[src/rtl/fetch_pkg.sv]
// Purpose : shared types and constants for the instruction-fetch sequencer.
// Latency : n/a (package only).
// Backpressure: n/a (package only).
//
// Contents:
//   state_t   - sequencer states IDLE / FETCH / UPDATE / HOLD
//   redir_t   - redirect payload {sub, off}
//   pcctl_t   - PC control bundle {inc, add, sub, offset}
//   is_jmp()  - opcode-field compare for fetch-resolved relative jumps
package fetch_pkg;

  typedef enum logic [1:0] {
    IDLE   = 2'd0,
    FETCH  = 2'd1,
    UPDATE = 2'd2,
    HOLD   = 2'd3
  } state_t;

  // Default opcode marking a relative jump resolved at fetch.
  localparam logic [3:0] JMP_OP_DEF = 4'hF;

  // Jump magnitude width; the bit just above the magnitude selects direction.
  localparam int OFF_W_DEF   = 11;
  localparam int DIR_BIT_DEF = OFF_W_DEF;

  // Opcode field position inside a 16-bit instruction word.
  localparam int OP_HI = 15;
  localparam int OP_LO = 12;

  typedef struct packed {
    logic        sub;
    logic [15:0] off;
  } redir_t;

  typedef struct packed {
    logic        inc;
    logic        add;
    logic        sub;
    logic [15:0] offset;
  } pcctl_t;

  function automatic logic is_jmp(input logic [15:0] w, input logic [3:0] op);
    return (w[OP_HI:OP_LO] == op);
  endfunction

endpackage

[src/rtl/fetch_redir_reg.sv]
// Purpose : holds one pending execute redirect until the sequencer's UPDATE cycle consumes it.
// Latency : set visible on pend_vld/pend_dat the cycle after set_vld.
// Backpressure: none; a new set overwrites any pending redirect (newest wins).
//
// Ports:
//   clk, reset        - clock, synchronous active-high reset
//   set_vld, set_dat  - capture a redirect {sub, off}
//   clr               - drop the pending redirect (consumed)
//   pend_vld, pend_dat- pending flag and payload
module fetch_redir_reg
  import fetch_pkg::*;
(
  input  logic   clk,
  input  logic   reset,
  input  logic   set_vld,
  input  redir_t set_dat,
  input  logic   clr,
  output logic   pend_vld,
  output redir_t pend_dat
);

  // set wins over clr so a redirect arriving while the old one is being
  // consumed is never lost; the sequencer never asserts both together today.
  always_ff @(posedge clk) begin
    if (reset) begin
      pend_vld <= 1'b0;
      pend_dat <= '0;
    end else if (set_vld) begin
      pend_vld <= 1'b1;
      pend_dat <= set_dat;
    end else if (clr) begin
      pend_vld <= 1'b0;
    end
  end

endmodule

[src/rtl/fetch_seq.sv]
// Purpose : fetch sequencer in front of the PC: fetch word at pc, resolve JMPs, apply redirects, hand to decode.
// Latency : FETCH entry to ir_valid = ack wait + 2 cycles; 1 instruction per 3 cycles with zero-wait memory.
// Backpressure: imem_req held until imem_ack; ir held stable with ir_valid until ir_ready.
//
// Ports:
//   clk, reset                     - clock, synchronous active-high reset
//   pc                             - current PC value
//   inc, add, sub, offset          - PC controls, one-hot-or-zero, only during UPDATE
//   imem_req, imem_addr            - fetch request / address (address = pc while requesting, else 0)
//   imem_ack, imem_data            - memory accept and fetched word
//   ir, ir_valid, ir_ready         - decode handshake
//   redir_valid, redir_sub, redir_off - execute redirect (1-cycle pulse)
module fetch_seq
  import fetch_pkg::*;
#(
  parameter logic [3:0] JMP_OP = JMP_OP_DEF,
  parameter int         OFF_W  = OFF_W_DEF
) (
  input  logic        clk,
  input  logic        reset,
  input  logic [15:0] pc,
  output logic        inc,
  output logic        add,
  output logic        sub,
  output logic [15:0] offset,
  output logic        imem_req,
  output logic [15:0] imem_addr,
  input  logic        imem_ack,
  input  logic [15:0] imem_data,
  output logic [15:0] ir,
  output logic        ir_valid,
  input  logic        ir_ready,
  input  logic        redir_valid,
  input  logic        redir_sub,
  input  logic [15:0] redir_off
);

  state_t      state;
  state_t      state_nxt;
  logic [15:0] word;       // capture register for the fetched word
  pcctl_t      ctl;
  logic        load_ir;
  logic        redir_set;
  logic        redir_clr;
  logic        pend_vld;
  redir_t      pend_dat;
  redir_t      live_dat;
  redir_t      sel_dat;

  assign live_dat = '{sub: redir_sub, off: redir_off};

  fetch_redir_reg u_redir (
    .clk      (clk),
    .reset    (reset),
    .set_vld  (redir_set),
    .set_dat  (live_dat),
    .clr      (redir_clr),
    .pend_vld (pend_vld),
    .pend_dat (pend_dat)
  );

  // State register.
  always_ff @(posedge clk) begin
    if (reset) begin
      state <= IDLE;
    end else begin
      state <= state_nxt;
    end
  end

  // Capture is gated by reset, so an ack arriving in the reset cycle is dropped.
  always_ff @(posedge clk) begin
    if (reset) begin
      word <= '0;
    end else if ((state == FETCH) && imem_ack) begin
      word <= imem_data;
    end
  end

  always_ff @(posedge clk) begin
    if (reset) begin
      ir <= '0;
    end else if (load_ir) begin
      ir <= word;
    end
  end

  // Next-state and outputs. PC controls are decoded purely from registered
  // state (state, word, pending redirect) except for a redirect pulse that
  // lands in UPDATE itself, which must steer the PC on that same edge.
  always_comb begin
    state_nxt = state;
    ctl       = '0;
    load_ir   = 1'b0;
    redir_set = 1'b0;
    redir_clr = 1'b0;
    imem_req  = 1'b0;
    ir_valid  = 1'b0;
    sel_dat   = redir_valid ? live_dat : pend_dat;

    case (state)
      IDLE: begin
        state_nxt = FETCH;
      end

      FETCH: begin
        // Request stays up across a redirect; the redirect waits in the
        // pending register and the fetched word is later discarded.
        imem_req  = 1'b1;
        redir_set = redir_valid;
        if (imem_ack) begin
          state_nxt = UPDATE;
        end
      end

      UPDATE: begin
        redir_clr = 1'b1;
        state_nxt = FETCH;
        if (redir_valid || pend_vld) begin
          ctl.add    = ~sel_dat.sub;
          ctl.sub    = sel_dat.sub;
          ctl.offset = sel_dat.off;
        end else if (is_jmp(word, JMP_OP)) begin
          ctl.sub    = word[OFF_W];
          ctl.add    = ~word[OFF_W];
          ctl.offset = 16'(word[OFF_W-1:0]);
        end else begin
          ctl.inc   = 1'b1;
          load_ir   = 1'b1;
          state_nxt = HOLD;
        end
      end

      HOLD: begin
        // A redirect here still lets a same-cycle ir_ready complete: the
        // word is consumed, then UPDATE applies the latched redirect.
        ir_valid = 1'b1;
        if (redir_valid) begin
          redir_set = 1'b1;
          state_nxt = UPDATE;
        end else if (ir_ready) begin
          state_nxt = FETCH;
        end
      end

      default: begin
        state_nxt = IDLE;
      end
    endcase
  end

  assign inc       = ctl.inc;
  assign add       = ctl.add;
  assign sub       = ctl.sub;
  assign offset    = ctl.offset;
  assign imem_addr = imem_req ? pc : 16'h0000;

endmodule

[config.mk]
export PLATFORM = asap7
export DESIGN_NAME = fetch_seq
export DESIGN_NICKNAME = d
export VERILOG_FILES = /design/src/rtl/fetch_pkg.sv /design/src/rtl/fetch_redir_reg.sv /design/src/rtl/fetch_seq.sv
export SDC_FILE = /design/constraint.sdc
export NUM_CORES = 1
export LEC_CHECK = 0
export ABC_AREA = 1
export BUFFER_PORTS_ARGS = -buffer_cell BUFx2_ASAP7_75t_R
export CAP_MARGIN = 5
export CORE_MARGIN = 1.5
export CORE_UTILIZATION = 48
export CORNER = TC
export DETAILED_ROUTE_END_ITERATION = 16
export GPL_TIMING_DRIVEN = 0
export PLACE_DENSITY = 0.78
export SKIP_CTS_REPAIR_TIMING = 1
export SLEW_MARGIN = 25
export SYNTH_ARGS = -nofsm -noshare
export SYNTH_HDL_FRONTEND = slang
export SYNTH_SLANG_ARGS = --single-unit
[constraint.sdc]
# times in ps, capacitances in fF
create_clock -name clk -period 220 [get_ports clk]
set_input_delay 22 -clock clk [delete_from_list [all_inputs] [get_ports clk]]
set_output_delay 22 -clock clk [all_outputs]
set_load 1 [all_outputs]
==> results of run 1 <==
[power by group through the flow]
stage / Sequential (mW) / Clock (mW) / Combinational, mW
floorplan: 0.321 / 0 / 0.119
detailed placement: 0.323 / 0 / 0.162
global placement: 0.322 / 0 / 0.160
finish: 0.309 / 0.173 / 0.235
global route: 0.310 / 0.180 / 0.243
CTS: 0.310 / 0.171 / 0.162
[logic make-up (layout without fill, tap and decap cells)]
logic type	count (synthesis)	in the layout	synth area share (%)
buf+inv	64	293	9.37
flops	52	52	32.6
compound gates	133	133	31.3
simple gates	116	116	26.7
[worst max-delay path, cell delays in order (launching register included)]
cell and delay [ps]:
DFFHQNx1 72, BUFx3 30, NAND2x2 21, NOR2x2 17, BUFx6f 21, NAND2x2 12, INVx1 8, BUFx3 17
[sequential cells by signal, indices dropped and copies added (netlist names)]
signal and flops:
ir 16, word 16, u_redir.pend_dat 17, state 2, u_redir.pend_vld 1
[per-layer routing]
metal	wire length [µm]	track usage (%)	up-vias
M6	0	0	0
M5	51	2.35	0
M7	0	0	-
M3	654	15.1	292
M4	143	2.55	56
M1	-	-	1656
M2	453	16.8	2282
[per-stage QoR]
step / cell area [µm²] / instances / utilization, %
4_1_cts: 57.1 / 548 / 59.8
2_1_floorplan: 46.5 / 365 / -
3_5_place_dp: 56.1 / 540 / 58.7
6_report: 70.1 / 666 / 73.4
3_3_place_gp: 56.1 / 540 / 58.7
5_1_grt: 70.1 / 666 / 73.4
[layout make-up]
| type | count | area [µm²] | area share [%] |
|---|---|---|---|
| multi-input combinational | 249 | 27.8 | 39.6 |
| timing repair buffer | 223 | 18.6 | 26.5 |
| sequential | 52 | 15.2 | 21.6 |
| buffer | 28 | 3.89 | 5.55 |
| tap | 72 | 2.10 | 2.99 |
| inverter | 34 | 1.63 | 2.33 |
| clock buffer | 7 | 0.875 | 1.25 |
| clock inverter | 1 | 0.102 | 0.145 |
[worst paths after layout]
check | startpoint | to | slack, ps | depth (start not counted)
min reg2reg | ir[0] | ir[0] | 62 | 3
max reg2reg | state[0] | state[1] | -21 | 8
max | u_redir.pend_vld | inc | -65 | 7
min | ir_ready | state[1] | 3 | 5
[cells in the final DEF (no fill, tap or decap), types with 4 or more instances in the layout]
cell type,instances
BUFx2,159
BUFx3,64
AOI21x1,63
DFFHQNx1,51
INVx1,31
NOR2x1,27
BUFx6f,25
OAI21x1,25
AO21x1,25
NAND3x1,20
OA21x2,19
NAND2x1,18
AND2x2,17
AND3x1,16
NAND2x2,8
BUFx12f,7
NOR2x2,5
NAND3x2,4
==> flow_summary.ini, run 1 <==
[run_status]
status = finished with violations
violations = setup timing

[timing]
finalSetupViolCount = 84
hold_slack_ps = 2.73
fin_crit_sh_pct = 130
fmax_ghz = 3.51
final.min_clock_period_ps = 285
worst_pin_slew_ps = 69.6
tns_ps = -2296
slew_headroom_pct = 78.3
drv_slew = 0
layout_setup_ws_ps = -65.2
rsz0062_at_grt = yes
final_hold_viol_count = 0
fin_worst_skew_ps = 7.40

[detailed_routing]
drt-total-wl_mm = 1.30
wl_per_cell_um = 1.95
route.detailed.drc = 0
antenna_left = 0
via_per_inst = 6.44
vias = 4286
drt_iter0_drc = 59
firstDrtPassIters = 4

[power]
p_int_uw = 495
peakVddDrop_v = 0.00402
clkPwrFrac_pct = 24.1
p_per_area_nw_per_um2 = 10200
power.switching_uw = 221
power.leakage_nw = 71.8
swShare_pct = 30.9
pwr-share-comb_pct = 32.8
total_power_uw = 716
seqPwrFrac_pct = 43.1

[cts]
cts-root-buf = BUFx2
clkSinkCount = 52
h-tree-depth = 2
cts_tree = built
numCtsBuffers = 5
clk_pin_slew_ps = 52
insertion_delay_ps = 61
clockBufferDepth = 2

[setup_path]
required_ps = 198
critPathMaxFanout = 4
worstPathArrival_ps = 263
critPathKind = reg -> out
worstSetupStartpointType = flop
end_kind = output pin

[floorplan]
fp-row-count = 36
dieArea_um2 = 165
io_pins = 107
start_util_pct = 48.7
coreArea_um2 = 95.5
die_h_um = 12.8
die_x_um = 12.8

[cells_and_area]
fin_nets = 647
fillers = 421
antenna_cells = 0
drive_gt1_share_pct = 53.4
areaGrowthSynthToFinish_pct = 50.8

[yosys]
ys_types = 21
async_reset_ff_share_pct = 0
synth_seq_cells = 52
avgSynthCellArea_um2 = 0.127
synthTopCellsByCount = 63 x AOI21x1, 52 x DFFHQNx1, 32 x INVx1
syn_nets = 419
ys_seq_area_share_pct = 32.6
synth_area_um2 = 46.5
yosysMostFrequentCell = AOI21x1
syn_inst = 365
synth.area.top_cells = DFFHQNx1 33%, AOI21x1 16%, NAND3x1 8.3%, OAI21x1 6.3%, NOR2x1 5.5%
netlist.area_leader.share_pct = 32.6
synth_warnings = 1
synth.largest_area_cell = DFFHQNx1
synth_flop_cell = DFFHQNx1

[worst_hold_path]
worstHoldPathType = in -> reg

[global_route]
grtUsageTotal_pct = 7.57
grt-ovfl-total = 0
grt_pass1_vias = 3412
grt_max_degree = 17
grt_pass1_wl_mm = 1.64

[job]
maxCapViolations = 0

[placement]
io_buffers = 103
place_hpwl_um = 869
gp_congestion = 0.536
pre_cts_slack_ps = -25.5
Power figures use the tool's default switching activity.
==> inputs of run 2 (changes only) <==
--- a/config.mk
+++ b/config.mk
@@ -10,3 +10,3 @@
 export CAP_MARGIN = 5
-export CORE_MARGIN = 1.5
+export CORE_MARGIN = 0.75
 export CORE_UTILIZATION = 48
@@ -15,2 +15,3 @@
 export GPL_TIMING_DRIVEN = 0
+export HOLD_SLACK_MARGIN = 5.0
 export PLACE_DENSITY = 0.78
--- a/constraint.sdc
+++ b/constraint.sdc
@@ -4,2 +4,2 @@
 set_output_delay 22 -clock clk [all_outputs]
-set_load 1 [all_outputs]
+set_load 2 [all_outputs]
==> flow_summary.ini, run 2 (same netlist as run 1, synthesis figures left out) <==
[detailed_routing]
wl_m3_um = 603
antenna_left = 0
wl_per_cell_um = 1.74
via_per_inst = 6.24
top_layer = M5
firstDrtPassIters = 2
vias = 4154
route.detailed.drc = 0
wl_m4_um = 114
drt-total-wl_mm = 1.16
drt_iter0_drc = 39
m2_length_um = 403

[setup_path]
required_ps = 198
ff2ff_path_depth = 9
end_kind = output pin
worstPathArrival_ps = 261
critPathKind = reg -> out
r2r_end = u_redir.pend_dat[0]
critPathMaxFanout = 5
rrSetupSlack_ps = -41
r2r_start = state[0]
crit_start = state[1]
worstSetupStartpointType = flop

[job]
maxCapViolations = 0

[timing]
fin_crit_sh_pct = 129
finalSetupViolCount = 82
layout_setup_ws_ps = -63.3
final.min_clock_period_ps = 283
slew_headroom_pct = 79.2
final_hold_viol_count = 0
fmax_ghz = 3.53
hold_slack_ps = 10.4
drv_slew = 0
rsz0062_at_grt = yes
fin_worst_skew_ps = 6.21
worst_pin_slew_ps = 66.6

[global_route]
grt_max_degree = 16
grt-ovfl-total = 0
grt_pass1_vias = 3404
grtUsageTotal_pct = 9.45
grt_pass1_wl_mm = 1.55

[floorplan]
dieArea_um2 = 129
fp-row-count = 36
die_h_um = 11.3
die_x_um = 11.3
io_pins = 107
start_util_pct = 48.7
coreArea_um2 = 95.5

[cts]
numCtsBuffers = 5
cts_tree = built
h-tree-depth = 2
clockBufferDepth = 2
clkSinkCount = 52
clk_pin_slew_ps = 47
insertion_delay_ps = 58
cts-root-buf = BUFx2

[power]
peakVddDrop_v = 0.00340
power.leakage_nw = 69.6
total_power_uw = 663
p_per_area_nw_per_um2 = 9580

[run_status]
status = finished with violations
violations = setup timing

[worst_hold_path]
min_path_cells = 5
worstHoldPathType = in -> reg
min_to = word[14]
hp-start = imem_data[14]

[placement]
io_buffers = 103
pre_cts_slack_ps = -25.6
placed_area_um2 = 56.1
placedCellCount = 540
place_hpwl_um = 800
gp_congestion = 0.567

[cells_and_area]
fin_cells = 666
largestRegisters = u_redir.pend_dat (17), ir (16), word (16)
regMostFlops = u_redir.pend_dat
fin_nets = 648
finalInstanceArea_um2 = 69.2
areaGrowthSynthToFinish_pct = 48.9
layout_commonest_cell = BUFx2
drive_gt1_share_pct = 54.2
largest_register_ffs = 17
antenna_cells = 0
final_cell_mix = 157 x BUFx2, 72 x BUFx3, 63 x AOI21x1
## run 2: final cells by class
class                      instances  area, µm²
clock buffer                       5      0.365
buffer                            27       3.28
multi-input combinational        249       27.9
sequential                        52       15.2
timing repair buffer             225       18.7
tap                               72       2.10
inverter                          34       1.63
clock inverter                     2      0.146
fill                             479       26.3
## run 2: critical path, stage by stage (launching register included)
cell	delay, ps
DFFHQNx1	69
INVx2	19
NAND2x2	24
BUFx3	23
NOR2x1	20
AND2x2	28
BUFx2	21
## run 2: through the flow
| stage | TNS (ps) | utilization (%) |
|---|---|---|
| after global routing | -3214 | 72.5 |
| after CTS | -3188 | 59.3 |
| final | -2607 | 72.5 |
| after detailed placement | -740 | 58.7 |
| after global placement | -663 | 58.7 |
| after floorplan | 0 | - |
## run 2: power breakdown
group	switching, mW	leakage (nW)	internal [mW]
combinational	0.117	57.5	0.121
clock	0.0890	0.495	0.0274
sequential	0.0114	11.6	0.298
## run 2: worst max-delay path by stage
stage,end,slack [ps],cells after the start
floorplan,ir[10],0.3,6
global placement,offset[5],-26,6
detailed placement,offset[3],-26,6
CTS,offset[3],-98,6
global route,offset[12],-72,6
finish,offset[11],-63,6
## run 2: layer usage
metal	vias up	GRT usage [%]
M7	-	0
M6	0	0
M5	0	2.64
M4	54	2.48
M3	245	20.0
M2	2195	20.7
M1	1660	-
==> inputs of run 3 (changes only) <==
Settings changed: SKIP_CTS_REPAIR_TIMING 1 to default.
==> flow_summary.ini, run 3 (same netlist as run 1, synthesis figures left out) <==
[placement]
placedCellCount = 540
place_hpwl_um = 800
io_buffers = 103
gp_congestion = 0.567

[cts]
clkSinkCount = 52
clk_pin_slew_ps = 49
cts_tree = built
h-tree-depth = 2
cts-root-buf = BUFx2
numCtsBuffers = 5
insertion_delay_ps = 59
clockBufferDepth = 2

[setup_path]
critPathMaxFanout = 5
worstPathArrival_ps = 260
end_kind = output pin
worstSetupStartpointType = flop
required_ps = 198
critPathKind = reg -> out

[timing]
drv_slew = 0
fin_crit_sh_pct = 128
rsz0062_at_grt = yes
fmax_ghz = 3.54
slew_headroom_pct = 77.6
layout_setup_ws_ps = -62.1
final_hold_viol_count = 0
worst_pin_slew_ps = 71.8
final.min_clock_period_ps = 282
fin_worst_skew_ps = 7.59
finalSetupViolCount = 86

[job]
maxCapViolations = 0

[cells_and_area]
fin_nets = 641
drive_gt1_share_pct = 56.6
regMostFlops = u_redir.pend_dat
final_cell_mix = 156 x BUFx2, 63 x AOI21x1, 51 x BUFx3, 51 x DFFHQNx1, 31 x INVx1
layout_commonest_cell = BUFx2
largest_register_ffs = 17
fillers = 428
largestRegisters = u_redir.pend_dat (17), ir (16), word (16)
areaGrowthSynthToFinish_pct = 55.8
antenna_cells = 0
fin_cells = 659

[floorplan]
fp-row-count = 36
dieArea_um2 = 129
start_util_pct = 48.7
die_x_um = 11.3
coreArea_um2 = 95.5
io_pins = 107
die_h_um = 11.3

[detailed_routing]
firstDrtPassIters = 2
drt-total-wl_mm = 1.35
wl_m3_um = 701
vias = 4368
m2_length_um = 456
route.detailed.drc = 0
wl_m4_um = 142
wl_per_cell_um = 2.05
antenna_left = 0
via_per_inst = 6.63
top_layer = M5
drt_iter0_drc = 103

[power]
power.leakage_nw = 75.3
p_int_uw = 452
clkPwrFrac_pct = 17.6
swShare_pct = 33.7
pwr-share-comb_pct = 37.1
total_power_uw = 683
p_per_area_nw_per_um2 = 9420
peakVddDrop_v = 0.00425
power.switching_uw = 230
seqPwrFrac_pct = 45.3

[global_route]
grt-ovfl-total = 0
grt_pass1_vias = 4101
grtUsageTotal_pct = 11.9
grt_max_degree = 18
grt_pass1_wl_mm = 1.94

[run_status]
status = finished with violations
violations = setup timing

[worst_hold_path]
worstHoldPathType = in -> reg
==> run 3: cell types whose count changed in the layout (fill, tap and decap cells not counted), moves of 2 or more <==
cell | previous run | this run
BUFx3 | 72 | 51
NAND3x1 | 23 | 9
NAND3x2 | 1 | 15
BUFx12f | 5 | 13
BUFx6f | 20 | 27
NOR2x1 | 27 | 25
NOR2x2 | 5 | 7
==> run 3: cell type report <==
cell class                 count  area (µm²)  area share [%]
multi-input combinational    249        29.9            41.3
timing repair buffer         218        19.4            26.8
sequential                    52        15.2            20.9
buffer                        27        3.73            5.15
tap                           72        2.10            2.90
inverter                      34        1.63            2.25
clock buffer                   5       0.365           0.503
clock inverter                 2       0.146           0.201
==> run 3: path summary, 6_finish.rpt <==
kind         depth (start not counted)   endpoint  slack (ps)           from
min                                  5   word[14]           9  imem_data[14]
min reg2reg                          3      ir[0]          65          ir[0]
max                                  6  offset[5]         -62       word[13]
max reg2reg                          8   state[1]         -19       state[0]
==> run 3: layer usage <==
layer	global-route usage, %	vias to the layer above
M6	0	0
M3	26.3	354
M7	0	-
M4	2.44	62
M2	26.1	2316
M1	-	1636
M5	2.64	0
==> run 3: metrics by stage <==
step / instance area [µm²] / setup WS, ps / util, % / TNS [ps] / hold slack, ps
2_1_floorplan: 46.5 / 0.291 / - / 0 / 31.6
3_3_place_gp: 56.1 / -25.6 / 58.7 / -663 / 49.8
3_5_place_dp: 56.1 / -25.6 / 58.7 / -740 / 50.5
4_1_cts: 70.3 / -59.0 / 73.6 / -1870 / 5.96
5_1_grt: 72.4 / -70.5 / 75.8 / -2776 / 7.58
6_report: 72.4 / -62.1 / 75.8 / -2224 / 8.51
==> run 3: worst max-delay path: stages (launching register included) <==
cell and delay [ps]:
DFFHQNx1 70, NOR2x1 23, AND2x4 31, BUFx12f 23
NAND3x1 15, AOI21x1 13, BUFx3 24
==> run 3: power by group through the flow <==
stage	combinational, mW	clock [mW]	sequential [mW]
6_report	0.254	0.120	0.309
5_1_grt	0.262	0.126	0.310
4_1_cts	0.237	0.117	0.308
3_5_place_dp	0.166	0	0.323
3_3_place_gp	0.165	0	0.322
2_1_floorplan	0.124	0	0.321
==> run 3: what timing repair did <==
| action | CTS | global route |
|---|---|---|
| hold endpoints to repair | 36 | 0 |
| hold buffers | 69 | 0 |
| resized for setup | 120 | 28 |
| setup endpoints to repair | 77 | 89 |
| cloned | 6 | 1 |
| setup buffers | 32 | 11 |
| pin swaps | 41 | 27 |
